## config.mk

```make
export PLATFORM = ihp-sg13g2
export DESIGN_NAME = i2s_serializer
export DESIGN_NICKNAME = d
export VERILOG_FILES = /design/src/rtl/i2s_serializer.sv
export SDC_FILE = /design/constraint.sdc
export NUM_CORES = 1
export LEC_CHECK = 0
export BUFFER_PORTS_ARGS = -buffer_cell sg13g2_buf_4
export CAP_MARGIN = 0
export CORE_ASPECT_RATIO = 0.9
export CORE_UTILIZATION = 50
export DETAILED_ROUTE_END_ITERATION = 10
export GPL_TIMING_DRIVEN = 0
export PLACE_DENSITY = 0.77
export SLEW_MARGIN = 5
export SYNTH_ARGS = -nofsm -noshare
export SYNTH_HDL_FRONTEND = slang
export SYNTH_SLANG_ARGS = --single-unit
```

## constraint.sdc

```tcl
create_clock -name i_clk -period 1.2 [get_ports i_clk]
set_input_delay 0.18 -clock i_clk [delete_from_list [all_inputs] [get_ports i_clk]]
set_output_delay 0.18 -clock i_clk [all_outputs]
set_load 0.02 [all_outputs]
```

## src/rtl/i2s_serializer.sv

```systemverilog
// I2S transmitter: divides i_clk into BCK, frames left/right 18-bit samples MSB-first
// with one-BCK delay, and strobes o_latch before each frame. Optional mute: I2S_MUTE_EN.
module i2s_serializer #(
  parameter int CLK_DIV   = 2,
  parameter int SLOT_BITS = 32,
  parameter int DATA_BITS = 18
) (
  input  logic                 i_clk,
  input  logic                 i_rst,
  input  logic [DATA_BITS-1:0] i_left,
  input  logic [DATA_BITS-1:0] i_right,
`ifdef I2S_MUTE_EN
  input  logic                 i_mute,
`endif
  output logic                 o_latch,
  output logic                 o_bck,
  output logic                 o_lrck,
  output logic                 o_sdata
);

  localparam int DW = (CLK_DIV > 1) ? $clog2(CLK_DIV) : 1;
  localparam int BW = $clog2(2 * SLOT_BITS);
  localparam int PW = $clog2(SLOT_BITS);

  logic [DW-1:0]        div;
  logic [BW-1:0]        bit_cnt;
  logic [BW-1:0]        bit_nxt;
  logic [PW-1:0]        pos;
  logic                 wrap;
  logic                 tick_fall;
  logic                 sdata_nxt;
  logic [DATA_BITS-1:0] sh_l;
  logic [DATA_BITS-1:0] sh_r;
  logic [DATA_BITS-1:0] sh_sel;
  logic [DATA_BITS-1:0] load_l;
  logic [DATA_BITS-1:0] load_r;

  assign wrap      = (div == DW'(CLK_DIV - 1));
  assign tick_fall = wrap & o_bck;
  // Slot count is a power of two, so the natural wrap of the adder gives mod 2*SLOT_BITS.
  assign bit_nxt   = bit_cnt + BW'(1);
  assign pos       = bit_nxt[PW-1:0];
  assign sh_sel    = bit_nxt[BW-1] ? sh_r : sh_l;

`ifdef I2S_MUTE_EN
  assign load_l = i_mute ? '0 : i_left;
  assign load_r = i_mute ? '0 : i_right;
`else
  assign load_l = i_left;
  assign load_r = i_right;
`endif

  // Slot position p=1 carries the MSB; p=0 and p>DATA_BITS are zero padding.
  always_comb begin
    sdata_nxt = 1'b0;
    for (int i = 0; i < DATA_BITS; i++) begin
      if (int'(pos) == DATA_BITS - i) sdata_nxt = sh_sel[i];
    end
  end

  always_ff @(posedge i_clk or posedge i_rst) begin
    if (i_rst) begin
      div     <= '0;
      o_bck   <= 1'b0;
      bit_cnt <= BW'(2 * SLOT_BITS - 1);
      o_lrck  <= 1'b1;
      o_sdata <= 1'b0;
      o_latch <= 1'b0;
      sh_l    <= '0;
      sh_r    <= '0;
    end else begin
      if (wrap) begin
        div   <= '0;
        o_bck <= ~o_bck;
      end else begin
        div <= div + DW'(1);
      end
      o_latch <= tick_fall && (bit_nxt == '1);
      if (tick_fall) begin
        bit_cnt <= bit_nxt;
        o_lrck  <= bit_nxt[BW-1];
        o_sdata <= sdata_nxt;
        // Both channels captured together so a frame never mixes sample pairs.
        if (bit_nxt == '0) begin
          sh_l <= load_l;
          sh_r <= load_r;
        end
      end
    end
  end

endmodule

```

Yosys cells after proc, flatten, opt, wreduce, memory -nomap -nowiden
Cells that the tools add are included.
{"block": "op_classes", "n_addsub": 2, "eq_ne": 19, "muxes": 20, "n_bitwise": 2, "reduce_logical": 3}
{"cell": "$eq A5 B5 Y1 const B", "count": 11}
{"cell": "$eq A5 B4 Y1 const B", "count": 4}
{"cell": "$mux W1", "count": 19}
{"cell": "$mux W18", "count": 1}
{"cell": "$eq A5 B3 Y1 const B", "count": 2}
{"cell": "$add A6 B1 Y6 const B", "count": 1}
{"cell": "$eq A6 B6 Y1 const B", "count": 1}
{"cell": "$logic_not A6 Y1", "count": 1}
{"cell": "$eq A5 B2 Y1 const B", "count": 1}
{"cell": "$reduce_and A2 Y1", "count": 1}
{"cell": "$add A1 B1 Y1 const B", "count": 1}
{"cell": "$and A1 B1 Y1", "count": 1}
{"cell": "$logic_and A1 B1 Y1", "count": 1}
{"cell": "$not A1 Y1", "count": 1}
{"block": "totals", "ff_bits": 47, "in_bits": 38}

Longest topological paths before layout
Gate-level depths: netlist of run 1.
{"block": "logic_depth", "word_depth": 20, "ltp_mapped": 7, "mapped_depth_nobuf": 6}

Worst setup path after synthesis of run 1
OpenSTA, ideal clock, no wires.
{"block": "synth_timing", "path_kind": "register to register", "start": "register o_bck", "end": "register sh_r[12]", "setup_time_ns": 0.122, "arrival_time_ns": 1.002, "t_required_ns": 1.078, "path_slack_ns": 0.077, "stages_incl_launch_ff": 7, "path_buffers": 2, "cell_sequence": "dfrbpq_1 > nand2_2 > nand2b_2 > nor3_2 > buf_8 > buf_16 > mux2_1"}
{"block": "synth_via", "elab_chain_len": 2}
{"element": "start: declaration", "line_no": "16", "source": "output logic o_bck,"}
{"element": "start signal: assignment", "line_no": "74", "source": "o_bck <= ~o_bck;"}
{"element": "$and A1 B1 Y1", "line_no": "39", "source": "assign tick_fall = wrap & o_bck;"}
{"element": "$reduce_and A2 Y1 (no line)"}
{"element": "end signal: assignment", "line_no": "86", "source": "sh_r <= load_r;"}
{"element": "end: declaration", "line_no": "33", "source": "logic [DATA_BITS-1:0] sh_r;"}
No other way between the ends.
A chain may end at the register's enable or synchronous reset.

Worst setup path after layout of run 1
{"block": "layout_timing", "start": "register bit_cnt[0]", "end": "register o_sdata"}
{"block": "layout_via", "elab_chain_len": 20, "word_cells_on_any_way": 38, "classes_between": "add/sub (1); eq/ne (18); mux (19)"}
{"element": "start: declaration", "line_no": "26", "source": "logic [BW-1:0] bit_cnt;"}
{"element": "start signal: assignment", "line_no": "65", "source": "bit_cnt <= BW'(2 * SLOT_BITS - 1);"}
{"element": "start signal: assignment", "line_no": "80", "source": "bit_cnt <= bit_nxt;"}
{"element": "$add A6 B1 Y6 *", "line_no": "41", "source": "assign bit_nxt = bit_cnt + BW'(1);"}
{"element": "$eq A5 B5 Y1 or $mux W18 (tied branches)", "line_no": "57, 43"}
{"element": "$mux W1 (17 in series)", "line_no": "57", "source": "if (int'(pos) == DATA_BITS - i) sdata_nxt = sh_sel[i];"}
{"element": "$mux W1 *", "line_no": "57"}
{"element": "end signal: assignment", "line_no": "82", "source": "o_sdata <= sdata_nxt;"}
{"element": "end: declaration", "line_no": "18", "source": "output logic o_sdata"}
Mark *: on every way between the ends. The rest lies on a longest branch, timed or not.

==> impl_table.tex, run 1 <==
\begin{tabular}{lr}
\hline
Metric & Value \\
\hline
\multicolumn{2}{l}{\textbf{Placed design}} \\
Dpl hpwl & 6000 um \\
Global placement routability congestion & 0.512 \\
Placed cell count & 229 \\
Place WS & -0.927 ns \\
Port bufs & 41 \\
\multicolumn{2}{l}{\textbf{Logic synthesis}} \\
Mapped Avg Cell Area & 24.3 um\^{}2 \\
Synth Warn \# & 1 \\
Part of the Yosys area used for sequential elements & 54.6\% \\
Number of instances in the synthesized netlist & 170 \\
Post-Synthesis Net Count & 208 \\
Register bit count reported by yosys & 46 \\
Total standard cell area after synthesis & 0.00413 mm\^{}2 \\
Count of different cell masters after synthesis & 30 \\
\multicolumn{2}{l}{\textbf{Pwr}} \\
Cell area power density & 535 mW/mm\^{}2 \\
Switching portion of total power & 13.8\% \\
Proportion of power drawn by flip-flops and latches & 73.5\% \\
VDD IR-drop max & 5920 uV \\
Internal Dissipation & 2.45 mW \\
Combinational share of power & 5.1\% \\
Share of power burned in the clock network & 21.3\% \\
Net switching power & 0.393 mW \\
Leakage power total & 213 nW \\
\multicolumn{2}{l}{\textbf{CTS}} \\
Clock root buffer & sg13g2\_buf\_4 \\
Maximum clock insertion buffer count & 2 \\
Clock-pin transition on the worst setup and hold timing paths & 0.05 ns \\
Worst-Skew Late Latency & 0.23 ns \\
Total clock buffers created by CTS & 9 \\
Number of sinks driven by the clock tree & 46 \\
Number of hold-repair buffers added at the cts stage & 0 \\
TritonCTS clock tree & built \\
Maximum level of the CTS H-tree & 3 \\
\multicolumn{2}{l}{\textbf{Routing}} \\
Count of vias placed by the detailed router & 1634 \\
DR DRC count & 0 \\
Post-DR wirelength/cell & 31.9 um \\
Detailed-routing iteration count for the pre-antenna-repair pass & 4 \\
Via density per instance & 6.46 \\
First-iteration detailed-routing DRC count & 88 \\
Number of nets still failing antenna checks after routing & 0 \\
Routed WL & 8080 um \\
\multicolumn{2}{l}{\textbf{Finish}} \\
Commonest non-fill, non-tap cells in the layout & 52 x sg13g2\_buf\_4, 43 x sg13g2\_mux2\_1, 38 x sg13g2\_dfrbpq\_1 \\
Leading cell type in the layout, fill and taps excluded & sg13g2\_buf\_4 \\
Fraction of layout instances using a drive strength above 1 & 32.4\% \\
Post-Layout Cell Count & 253 \\
Antenna cell count & 0 \\
Final net count & 291 \\
Layout overhead on the synthesized area & 28.8\% \\
\multicolumn{2}{l}{\textbf{Critical path}} \\
CP arrival & 1.32 ns \\
Largest stage delay on the critical path & 0.20 ns \\
Total stage count of the critical path & 7 \\
Kind of end point of the critical path & flop \\
Biggest fanout along the worst timing path & 4 \\
CP delay by family, top & compound AO/OA/AOI/OAI gates \\
CP required & 1.31 ns \\
Number of cells on the worst reg-to-reg path & 7 \\
Register-to-Register Setup Slack & -0.009 ns \\
Worst-path cell chain & nor2\_2 -> buf\_8 -> mux2\_1 -> a221oi\_1 -> o21ai\_1 -> a221oi\_1 -> o21ai\_1 \\
Worst path buffer plus inverter count & 1 \\
Cell type of the slowest stage on the worst timing path & sg13g2\_dfrbpq\_2 \\
Critical path launch point type & flop \\
Crit Path Class & flop to flop \\
\multicolumn{2}{l}{\textbf{STA}} \\
Max-fanout violation count & 0 \\
Count of pins over their slew limit & 0 \\
Max-slew headroom & 90.3\% \\
Worst path setup slack after routing & -0.00909 ns \\
Count of final setup violators & 1 \\
Final Skew & 0.00278 ns \\
Period Utilization, post-route & 101\% \\
RSZ-0062 raised after global routing & true \\
Highest attainable clock frequency & 827 MHz \\
Minimum clock period after layout & 1.21 ns \\
Final hold vios & 0 \\
Transition time at the pin with the least slew margin & 0.242 ns \\
\multicolumn{2}{l}{\textbf{Die}} \\
Die boundary width & 131 um \\
TAP cells & 0 \\
Rows & 22 \\
Starting density of the core & 52.0\% \\
Area of the die & 0.0159 mm\^{}2 \\
Number of ports placed on the die boundary & 42 \\
Area of the placeable core & 0.00794 mm\^{}2 \\
Vertical die dimension & 121 um \\
\multicolumn{2}{l}{\textbf{Min path}} \\
Worst min-delay path class & primary input to flop \\
Hold Path Depth & 2 \\
\multicolumn{2}{l}{\textbf{Global route}} \\
Initial antenna violation count & 0 \\
Global-route congestion overflow total & 0 \\
Via count of the first global-routing pass & 1756 \\
First-pass GRT wire length & 12300 um \\
Largest net degree at the start of global routing & 9 \\
Total routing resource utilization after global routing & 7.39\% \\
\multicolumn{2}{l}{\textbf{Job}} \\
Number of maximum-capacitance violations & 0 \\
\multicolumn{2}{l}{\textbf{Status}} \\
Failing checks & negative setup slack \\
Outcome & finished, violations left \\
\hline
\end{tabular}
[through the flow]
stage                     hold slack [ns]   TNS, ns  total power, mW  utilization, %  instance area, um^2
after detailed placement            0.281    -28.17             2.26            61.1                 4860
after global placement              0.267    -12.90             2.25            59.5                 4720
after floorplan                     0.258         0             2.17               -                 4130
final                               0.135  -0.00909             2.85            66.9                 5320
after CTS                           0.128   -0.0369             2.86            64.6                 5130
after global routing                0.114   -0.0567             2.93            66.9                 5320
[sequential cells by signal, summed over array words and instances, names as in the netlist]
| signal | count |
|---|---|
| o_latch | 1 |
| o_bck | 1 |
| sh_l | 18 |
| sh_r | 18 |
| div | 1 |
| o_sdata | 1 |
| o_lrck | 1 |
| bit_cnt | 5 |
[synth_stat cells]
cell,count,area (um^2)
sg13g2_dfrbpq_1,46,2250
sg13g2_mux2_1,43,780
sg13g2_nand2_1,9,65.3
sg13g2_o21ai_1,9,81.6
sg13g2_mux4_1,5,191
sg13g2_nand2b_1,5,45.4
sg13g2_nand3_1,5,45.4
sg13g2_nor2_1,5,36.3
sg13g2_xnor2_1,5,72.6
sg13g2_buf_16,4,181
sg13g2_buf_2,4,36.3
sg13g2_nor2b_1,4,36.3
sg13g2_a21o_1,3,38.1
sg13g2_a221oi_1,3,43.5
sg13g2_inv_1,3,16.3
sg13g2_a22oi_1,2,21.7
sg13g2_xor2_1,2,29.0
sg13g2_a21oi_1,1,9.07
sg13g2_and2_1,1,9.07
sg13g2_buf_1,1,7.26
sg13g2_buf_8,1,23.6
sg13g2_nand2_2,1,10.9
sg13g2_nand2b_2,1,14.5
sg13g2_nand3b_1,1,12.7
sg13g2_nor2_2,1,10.9
sg13g2_nor3_1,1,9.07
sg13g2_nor3_2,1,16.3
sg13g2_nor4_1,1,10.9
sg13g2_or2_1,1,9.07
sg13g2_or3_1,1,12.7
[final timing paths]
check / from / to
max in group asynchronous: i_rst / sh_l[1]
min: i_left[12] / sh_l[12]
max reg2reg: bit_cnt[0] / o_sdata
min in group asynchronous: i_rst / sh_r[8]
max: bit_cnt[0] / o_sdata
min reg2reg: div / div
[cell type report]
cell class	instances	area [um^2]
Multi-Input combinational cell	111	1610
Fill cell	358	2630
Clock inverter	2	10.9
Sequential cell	46	2270
Buffer	9	218
Clock buffer	9	131
Inverter	3	16.3
Timing Repair Buffer	73	1060
[logic make-up (layout without fill, tap and decap cells)]
group | after synthesis | after routing | synth area share, %
XOR/XNOR | 7 | 7 | 2.46
multiplexers | 48 | 48 | 23.5
buffers and inverters | 13 | 96 | 6.41
AND/OR/NAND/NOR | 38 | 38 | 8.35
flip-flops | 46 | 46 | 54.6
AO/OA/AOI/OAI | 18 | 18 | 4.70
[power by group through the flow]
stage	clock [mW]	combinational (mW)	sequential, mW
2_1_floorplan	0	0.0593	2.11
3_3_place_gp	0	0.134	2.11
3_5_place_dp	0	0.145	2.11
4_1_cts	0.620	0.146	2.09
5_1_grt	0.681	0.157	2.10
6_report	0.607	0.146	2.09
[layer usage]
metal,global-route usage (%),wire length [um],share of wire [%],vias to the layer above
Metal1,-,-,-,819
Metal4,1.03,488,6.0,0
Metal2,19.1,4070,50,741
Metal5,0,0,0,-
Metal3,10.9,3510,44,74
[repair_timing]
item / 4_1_cts / 5_1_grt
setup endpoints to repair: 38 / 24
setup buffers: 7 / 8
resized for setup: 27 / 14
pin swaps: 7 / 8
Note: power is estimated with default switching activity, not from simulation.
==> run 2, diff against run 1 <==
ABC_AREA = 1   (was default)
CORE_UTILIZATION = 51   (was 50)
PLACE_DENSITY = 0.78   (was 0.77)
==> impl_table.tex, run 2 <==
\begin{tabular}{lr}
\hline
Metric & Value \\
\hline
\multicolumn{2}{l}{\textbf{Status}} \\
Outcome & finished, violations left \\
Failing checks & negative setup slack \\
\multicolumn{2}{l}{\textbf{STA}} \\
Final Skew & 0.00982 ns (+0.00704 ns) \\
Worst path setup slack after routing & -0.203 ns (-0.194 ns) \\
Max-slew headroom & 88.5\% (-1.8 points) \\
Highest attainable clock frequency & 713 MHz (-14\%) \\
Count of pins over their slew limit & 0 (unchanged) \\
Post-route setup TNS & -6.10 ns (-6.09 ns) \\
RSZ-0062 raised after global routing & true \\
Period Utilization, post-route & 117\% (+16 points) \\
Final hold vios & 0 (unchanged) \\
Transition time at the pin with the least slew margin & 0.288 ns (+0.0452 ns) \\
Minimum clock period after layout & 1.40 ns (+0.194 ns) \\
Count of final setup violators & 39 (+38) \\
Max-fanout violation count & 0 (unchanged) \\
\multicolumn{2}{l}{\textbf{Routing}} \\
Via density per instance & 5.91 (-8.4\%) \\
Number of nets still failing antenna checks after routing & 0 (unchanged) \\
Routed WL & 8520 um (+5.5\%) \\
DR DRC count & 0 (unchanged) \\
Post-DR wirelength/cell & 26.1 um (-18\%) \\
First-iteration detailed-routing DRC count & 182 (+110\%) \\
Detailed-routing iteration count for the pre-antenna-repair pass & 4 (unchanged) \\
Count of vias placed by the detailed router & 1928 (+18\%) \\
\multicolumn{2}{l}{\textbf{Logic synthesis}} \\
Mapped Avg Cell Area & 18.8 um\^{}2 (-23\%) \\
Number of instances in the synthesized netlist & 227 (+34\%) \\
Cell taking the most area after synthesis & sg13g2\_dfrbpq\_1 \\
Top cells by instance count after synthesis & 46 x sg13g2\_dfrbpq\_1, 32 x sg13g2\_mux2\_1, 28 x sg13g2\_nand2\_1 \\
Post-Synthesis Net Count & 265 (+27\%) \\
Total standard cell area after synthesis & 0.00426 mm\^{}2 (+3.1\%) \\
Top cells by area, synth & sg13g2\_dfrbpq\_1 53\%, sg13g2\_mux2\_1 14\%, sg13g2\_nand2\_1 4.8\%, sg13g2\_nand3\_1 4.5\%, sg13g2\_buf\_8 2.8\% \\
Most repeated cell in the gate-level netlist after synthesis & sg13g2\_dfrbpq\_1 \\
Count of different cell masters after synthesis & 26 (-13\%) \\
Register bit count reported by yosys & 46 (unchanged) \\
Synth Warn \# & 1 (unchanged) \\
Share of the synthesized area in the top cell type & 52.9\% (-1.6 points) \\
Part of the Yosys area used for sequential elements & 52.9\% (-1.6 points) \\
Dominant synthesized flop cell & sg13g2\_dfrbpq\_1 \\
\multicolumn{2}{l}{\textbf{Critical path}} \\
Total stage count of the critical path & 14 (+7) \\
Biggest fanout along the worst timing path & 6 (+2) \\
CP delay by family, top & simple AND/OR/NAND/NOR gates \\
Critical path launch point type & flop \\
Worst path buffer plus inverter count & 2 (+1) \\
Largest stage delay on the critical path & 0.21 ns (about the same) \\
Cell type of the slowest stage on the worst timing path & sg13g2\_dfrbpq\_2 \\
Number of cells on the worst reg-to-reg path & 14 (+7) \\
Kind of end point of the critical path & flop \\
Worst-path cell chain & nor2\_2 -> buf\_1 -> buf\_2 -> nand2\_1 -> nand2\_2 -> nor2\_1 -> nand2\_1 -> nand2\_1 -> nand2\_1 -> a21oi\_1 -> nor2\_2 -> nand3\_1 -> nand2\_2 -> a21oi\_2 \\
CP arrival & 1.52 ns (+0.20 ns) \\
Crit Path Class & flop to flop \\
CP required & 1.32 ns (about the same) \\
Library cell appearing most often on the critical path & sg13g2\_nand2\_1 \\
\multicolumn{2}{l}{\textbf{Finish}} \\
Final std cell area, no fill & 0.00584 mm\^{}2 (+9.8\%) \\
Area taken by flip-flops and latches & 0.00226 mm\^{}2 (-0.24\%) \\
Commonest non-fill, non-tap cells in the layout & 51 x sg13g2\_buf\_4, 41 x sg13g2\_dfrbpq\_1, 32 x sg13g2\_mux2\_1 \\
Biggest regs & sh\_l x18, sh\_r x18, bit\_cnt x5 \\
Layout overhead on the synthesized area & 37.2\% \\
Area taken by multi-input logic gates & 0.00179 mm\^{}2 (+11\%) \\
Fraction of layout instances using a drive strength above 1 & 35.9\% (+3.5 points) \\
Fillers & 333 (-7.0\%) \\
Post-Layout Cell Count & 326 (+29\%) \\
Final net count & 359 (+23\%) \\
Antenna cell count & 0 (unchanged) \\
Leading cell type in the layout, fill and taps excluded & sg13g2\_buf\_4 \\
\multicolumn{2}{l}{\textbf{Die}} \\
Die boundary width & 131 um (+0.39\%) \\
TAP cells & 0 (unchanged) \\
Starting density of the core & 53.3\% (+1.3 points) \\
Area of the die & 0.0160 mm\^{}2 (+0.76\%) \\
Rows & 22 (unchanged) \\
Vertical die dimension & 122 um (+0.38\%) \\
Area of the placeable core & 0.00798 mm\^{}2 (+0.50\%) \\
Number of ports placed on the die boundary & 42 (unchanged) \\
\multicolumn{2}{l}{\textbf{CTS}} \\
TritonCTS clock tree & built \\
Maximum level of the CTS H-tree & 3 (unchanged) \\
Worst-Skew Late Latency & 0.24 ns (about the same) \\
Clock root buffer & sg13g2\_buf\_4 \\
Number of sinks driven by the clock tree & 46 (unchanged) \\
Total clock buffers created by CTS & 9 (unchanged) \\
Clock-pin transition on the worst setup and hold timing paths & 0.05 ns (about the same) \\
Maximum clock insertion buffer count & 2 (unchanged) \\
Number of hold-repair buffers added at the cts stage & 0 (unchanged) \\
\multicolumn{2}{l}{\textbf{Global route}} \\
Total routing resource utilization after global routing & 7.63\% (+0.24 points) \\
Largest net degree at the start of global routing & 9 (unchanged) \\
Initial antenna violation count & 0 (unchanged) \\
First-pass GRT wire length & 13100 um (+6.3\%) \\
Global-route congestion overflow total & 0 (unchanged) \\
Via count of the first global-routing pass & 2080 (+18\%) \\
\multicolumn{2}{l}{\textbf{Min path}} \\
Worst min-delay path class & primary input to flop \\
Hold Path Depth & 3 (+1) \\
\multicolumn{2}{l}{\textbf{Job}} \\
Number of maximum-capacitance violations & 0 (unchanged) \\
\multicolumn{2}{l}{\textbf{Pwr}} \\
Cell area power density & 499 mW/mm\^{}2 (-6.7\%) \\
VDD IR-drop max & 4450 uV (-25\%) \\
Leakage power total & 190 nW (-11\%) \\
\multicolumn{2}{l}{\textbf{Placed design}} \\
Place WS & -0.587 ns (+0.341 ns) \\
Dpl hpwl & 5960 um (-0.78\%) \\
Placed cell count & 282 (+23\%) \\
Post-place instance area & 0.00496 mm\^{}2 (+2.1\%) \\
Port bufs & 41 (unchanged) \\
Global placement routability congestion & 0.488 (-4.6\%) \\
\hline
\end{tabular}
run 2: metal layers:
metal / wire length [um] / vias to the layer above / part of all wire [%] / global-route usage (%)
Metal5: 0 / - / 0 / 0
Metal4: 467 / 0 / 5.5 / 0.310
Metal3: 3940 / 74 / 46 / 12.8
Metal2: 4110 / 860 / 48 / 18.2
Metal1: - / 994 / - / -
run 2: through the flow:
stage | util, % | power [mW] | hold slack [ns]
6_report | 73.1 | 2.91 | 0.116
5_1_grt | 73.1 | 3.01 | 0.0893
4_1_cts | 71.0 | 2.93 | 0.0883
3_5_place_dp | 62.1 | 2.26 | 0.276
3_3_place_gp | 60.8 | 2.25 | 0.267
2_1_floorplan | - | 2.17 | 0.258
run 2: area by class of cell:
type	instances	area share [%]
clock buffers	14	2.86
inverters	19	2.11
clock inverters	2	0.186
multi-input cells	155	30.7
plain buffers	7	3.20
flip-flops and latches	46	38.8
repair buffers	83	22.2
run 2: path summary, 6_finish.rpt:
| check | slack, ns | start | to |
|---|---|---|---|
| worst min register to register | 0.28 | div | div |
| worst max-delay path | -0.20 | bit_cnt[0] | o_sdata |
| max in group asynchronous | 0.49 | i_rst | sh_l[11] |
| worst max register to register | -0.20 | bit_cnt[0] | o_sdata |
| min in group asynchronous | 0.41 | i_rst | sh_r[13] |
| worst min-delay path | 0.12 | i_right[7] | sh_r[7] |
run 2: report_power, final:
part / switching, mW / internal, mW
Sequential: 0.0202 / 2.07
Clock: 0.349 / 0.327
Combinational: 0.0495 / 0.100
Total: 0.418 / 2.50
run 2: what timing repair did:
item,4_1_cts,5_1_grt
endpoints found under the setup margin,38,39
pin swaps,9,9
setup buffers,24,5
resized for setup,45,17
run 2: logic make-up (layout without fill, tap and decap cells):
group / Yosys count / count (layout) / share of synthesized area (%)
compound gates: 22 / 22 / 5.11
xor+xnor: 2 / 2 / 0.682
buf+inv: 26 / 125 / 6.01
flops: 46 / 46 / 52.9
mux: 32 / 32 / 13.6
simple gates: 99 / 99 / 21.6
run 2: tightest hold or removal path: stages:
cell and delay [ns]:
sg13g2_buf_4 0.06, sg13g2_nor2_2 0.05, sg13g2_a21oi_1 0.03
==> run 3, diff against run 2 <==
CELL_PAD_IN_SITES_DETAIL_PLACEMENT = 1   (was default)
CELL_PAD_IN_SITES_GLOBAL_PLACEMENT = 2   (was default)
CORE_MARGIN = 25   (was default)
CORE_UTILIZATION = 35   (was 51)
PLACE_DENSITY = default   (was 0.78)
PLACE_DENSITY_LB_ADDON = 0.1   (was default)
==> impl_table.tex, run 3 (synthesized netlist as in run 2, its figures left out) <==
\begin{tabular}{lr}
\hline
Metric & Value \\
\hline
\multicolumn{2}{l}{\textbf{Finish}} \\
Post-Layout Cell Count & 336 (+3.1\%) \\
Area taken by multi-input logic gates & 0.00182 mm\^{}2 (+1.6\%) \\
Fillers & 765 (+130\%) \\
Biggest regs & sh\_l x18, sh\_r x18, bit\_cnt x5 \\
Fraction of layout instances using a drive strength above 1 & 37.8\% (+1.9 points) \\
Commonest non-fill, non-tap cells in the layout & 51 x sg13g2\_buf\_4, 41 x sg13g2\_dfrbpq\_1, 38 x sg13g2\_buf\_1 \\
Final net count & 369 (+2.8\%) \\
Area taken by flip-flops and latches & 0.00226 mm\^{}2 (unchanged) \\
Layout overhead on the synthesized area & 41.5\% \\
Antenna cell count & 0 (unchanged) \\
Leading cell type in the layout, fill and taps excluded & sg13g2\_buf\_4 \\
Post-route core utilization & 51.0\% (-22 points) \\
\multicolumn{2}{l}{\textbf{STA}} \\
Highest attainable clock frequency & 731 MHz (+2.6\%) \\
RSZ-0062 raised after global routing & true \\
Max-fanout violation count & 0 (unchanged) \\
Worst path setup slack after routing & -0.168 ns (+0.0353 ns) \\
Count of final setup violators & 38 (-2.6\%) \\
Transition time at the pin with the least slew margin & 0.333 ns (+0.0459 ns) \\
Max-slew headroom & 86.7\% (-1.8 points) \\
Period Utilization, post-route & 114\% (-2.9 points) \\
Final hold vios & 0 (unchanged) \\
Count of pins over their slew limit & 0 (unchanged) \\
Minimum clock period after layout & 1.37 ns (-0.0353 ns) \\
Worst hold slack across all endpoints & 0.108 ns (-0.00863 ns) \\
Final Skew & 0.00449 ns (-0.00533 ns) \\
\multicolumn{2}{l}{\textbf{Routing}} \\
Via density per instance & 5.68 (-3.9\%) \\
Metal2 layer wirelength in the final routing & 5260 um (+28\%) \\
Number of nets still failing antenna checks after routing & 0 (unchanged) \\
First-iteration detailed-routing DRC count & 51 (-72\%) \\
Total Metal4 wirelength after detailed routing & 268 um (-43\%) \\
Routed WL & 9800 um (+15\%) \\
Post-DR wirelength/cell & 29.2 um (+12\%) \\
DR DRC count & 0 (unchanged) \\
Count of vias placed by the detailed router & 1909 (-0.99\%) \\
Detailed-routing iteration count for the pre-antenna-repair pass & 4 (unchanged) \\
Metal3 wire len & 4270 um (+8.3\%) \\
\multicolumn{2}{l}{\textbf{CTS}} \\
TritonCTS clock tree & built \\
Maximum clock insertion buffer count & 2 (unchanged) \\
Number of hold-repair buffers added at the cts stage & 0 (unchanged) \\
Worst-Skew Late Latency & 0.23 ns (about the same) \\
Total clock buffers created by CTS & 9 (unchanged) \\
Maximum level of the CTS H-tree & 3 (unchanged) \\
Number of sinks driven by the clock tree & 46 (unchanged) \\
Clock-pin transition on the worst setup and hold timing paths & 0.05 ns (about the same) \\
Clock root buffer & sg13g2\_buf\_4 \\
\multicolumn{2}{l}{\textbf{Critical path}} \\
Worst setup path startpoint & bit\_cnt[1] \\
Number of cells on the worst reg-to-reg path & 13 (-1) \\
Worst-path cell chain & nor3\_2 -> nand4\_1 -> buf\_1 -> nand2\_2 -> buf\_8 -> buf\_16 -> nand2b\_2 -> nand3\_1 -> nand2\_2 -> nor2\_2 -> nand3\_1 -> nand2\_2 -> a21oi\_2 \\
R2R Path End & o\_sdata \\
Register-to-Register Setup Slack & -0.17 ns (+0.04 ns) \\
Cell type of the slowest stage on the worst timing path & sg13g2\_dfrbpq\_2 \\
Worst path buffer plus inverter count & 3 (+1) \\
Biggest fanout along the worst timing path & 8 (+2) \\
Launch instance of the worst register-to-register path & bit\_cnt[1] \\
Setup crit end & o\_sdata \\
Critical path launch point type & flop \\
Kind of end point of the critical path & flop \\
Crit Path Class & flop to flop \\
Largest stage delay on the critical path & 0.20 ns (about the same) \\
Library cell appearing most often on the critical path & sg13g2\_nand2\_2 \\
CP required & 1.32 ns (about the same) \\
CP delay by family, top & simple AND/OR/NAND/NOR gates \\
Total stage count of the critical path & 13 (-1) \\
CP arrival & 1.49 ns (-0.03 ns) \\
\multicolumn{2}{l}{\textbf{Pwr}} \\
Cell area power density & 485 mW/mm\^{}2 (-2.8\%) \\
VDD IR-drop max & 10000 uV (+120\%) \\
Leakage power total & 383 nW (+100\%) \\
\multicolumn{2}{l}{\textbf{Placed design}} \\
Global placement routability congestion & 0.466 (-4.7\%) \\
Place WS & -0.608 ns (-0.0219 ns) \\
Placed cell count & 283 (+0.35\%) \\
Port bufs & 41 (unchanged) \\
Dpl hpwl & 7160 um (+20\%) \\
\multicolumn{2}{l}{\textbf{Global route}} \\
First-pass GRT wire length & 14700 um (+12\%) \\
Total routing resource utilization after global routing & 5.18\% (-2.4 points) \\
Initial antenna violation count & 0 (unchanged) \\
Global-route congestion overflow total & 0 (unchanged) \\
Largest net degree at the start of global routing & 9 (unchanged) \\
Via count of the first global-routing pass & 2126 (+2.2\%) \\
\multicolumn{2}{l}{\textbf{Die}} \\
Area of the placeable core & 0.0118 mm\^{}2 (+48\%) \\
Number of ports placed on the die boundary & 42 (unchanged) \\
Area of the die & 0.0257 mm\^{}2 (+61\%) \\
Starting density of the core & 36.1\% (-17 points) \\
Rows & 27 (+23\%) \\
Die boundary width & 166 um (+27\%) \\
TAP cells & 0 (unchanged) \\
Vertical die dimension & 155 um (+27\%) \\
\multicolumn{2}{l}{\textbf{Status}} \\
Failing checks & negative setup slack \\
Outcome & finished, violations left \\
\multicolumn{2}{l}{\textbf{Min path}} \\
Worst min-delay path class & primary input to flop \\
Hold Path Depth & 3 (unchanged) \\
\multicolumn{2}{l}{\textbf{Job}} \\
Number of maximum-capacitance violations & 0 (unchanged) \\
\hline
\end{tabular}
==> run 3: cell count changes in the layout (fill, tap and decap cells not counted), sizes merged <==
| cell | delta |
|---|---|
| buf | +10 |
==> run 3: area by class of cell <==
class / instances / share of cell area (%)
timing repair buffer: 94 / 23.8
inverter: 19 / 1.99
clock buffer: 14 / 2.77
clock inverter: 2 / 0.181
buffer: 6 / 3.43
sequential: 46 / 37.6
multi-input combinational: 155 / 30.2
==> run 3: worst min-delay path by stage <==
stage | start | to
global placement | div | div
floorplan | div | div
finish | i_left[17] | sh_l[17]
detailed placement | div | div
global route | i_left[17] | sh_l[17]
CTS | i_right[1] | sh_r[1]
==> run 3: worst min-delay path, delay by kind of cell <==
family / cells / cell delay (ns)
simple gates: 1 / 0.05
buf+inv: 1 / 0.06
compound gates: 1 / 0.03
==> run 3: timing repair <==
action | 4_1_cts | 5_1_grt
pin swaps | 12 | 12
cloned | 0 | 0
setup buffers | 27 | 18
gates resized for setup | 31 | 46
endpoints found under the setup margin | 38 | 40
==> run 3: per-stage QoR <==
step,TNS (ns),area [um^2],power [mW]
3_5_place_dp,-14.88,4960,2.26
4_1_cts,-3.49,5480,2.95
5_1_grt,-7.68,6020,3.03
2_1_floorplan,0,4260,2.17
6_report,-4.25,6020,2.92
3_3_place_gp,-28.36,4860,2.26
==> run 3: routing by layer <==
metal / GRT usage [%] / vias to the layer above / share of wire (%)
Metal2: 12.5 / 864 / 54
Metal3: 8.52 / 32 / 44
Metal4: 0.175 / 0 / 2.7
Metal1: - / 1013 / -
Metal5: 0 / - / 0
==> run 3: power by group <==
group / internal, mW / switching (mW)
registers: 2.07 / 0.0204
clock network: 0.328 / 0.356
logic: 0.101 / 0.0492
total: 2.50 / 0.425
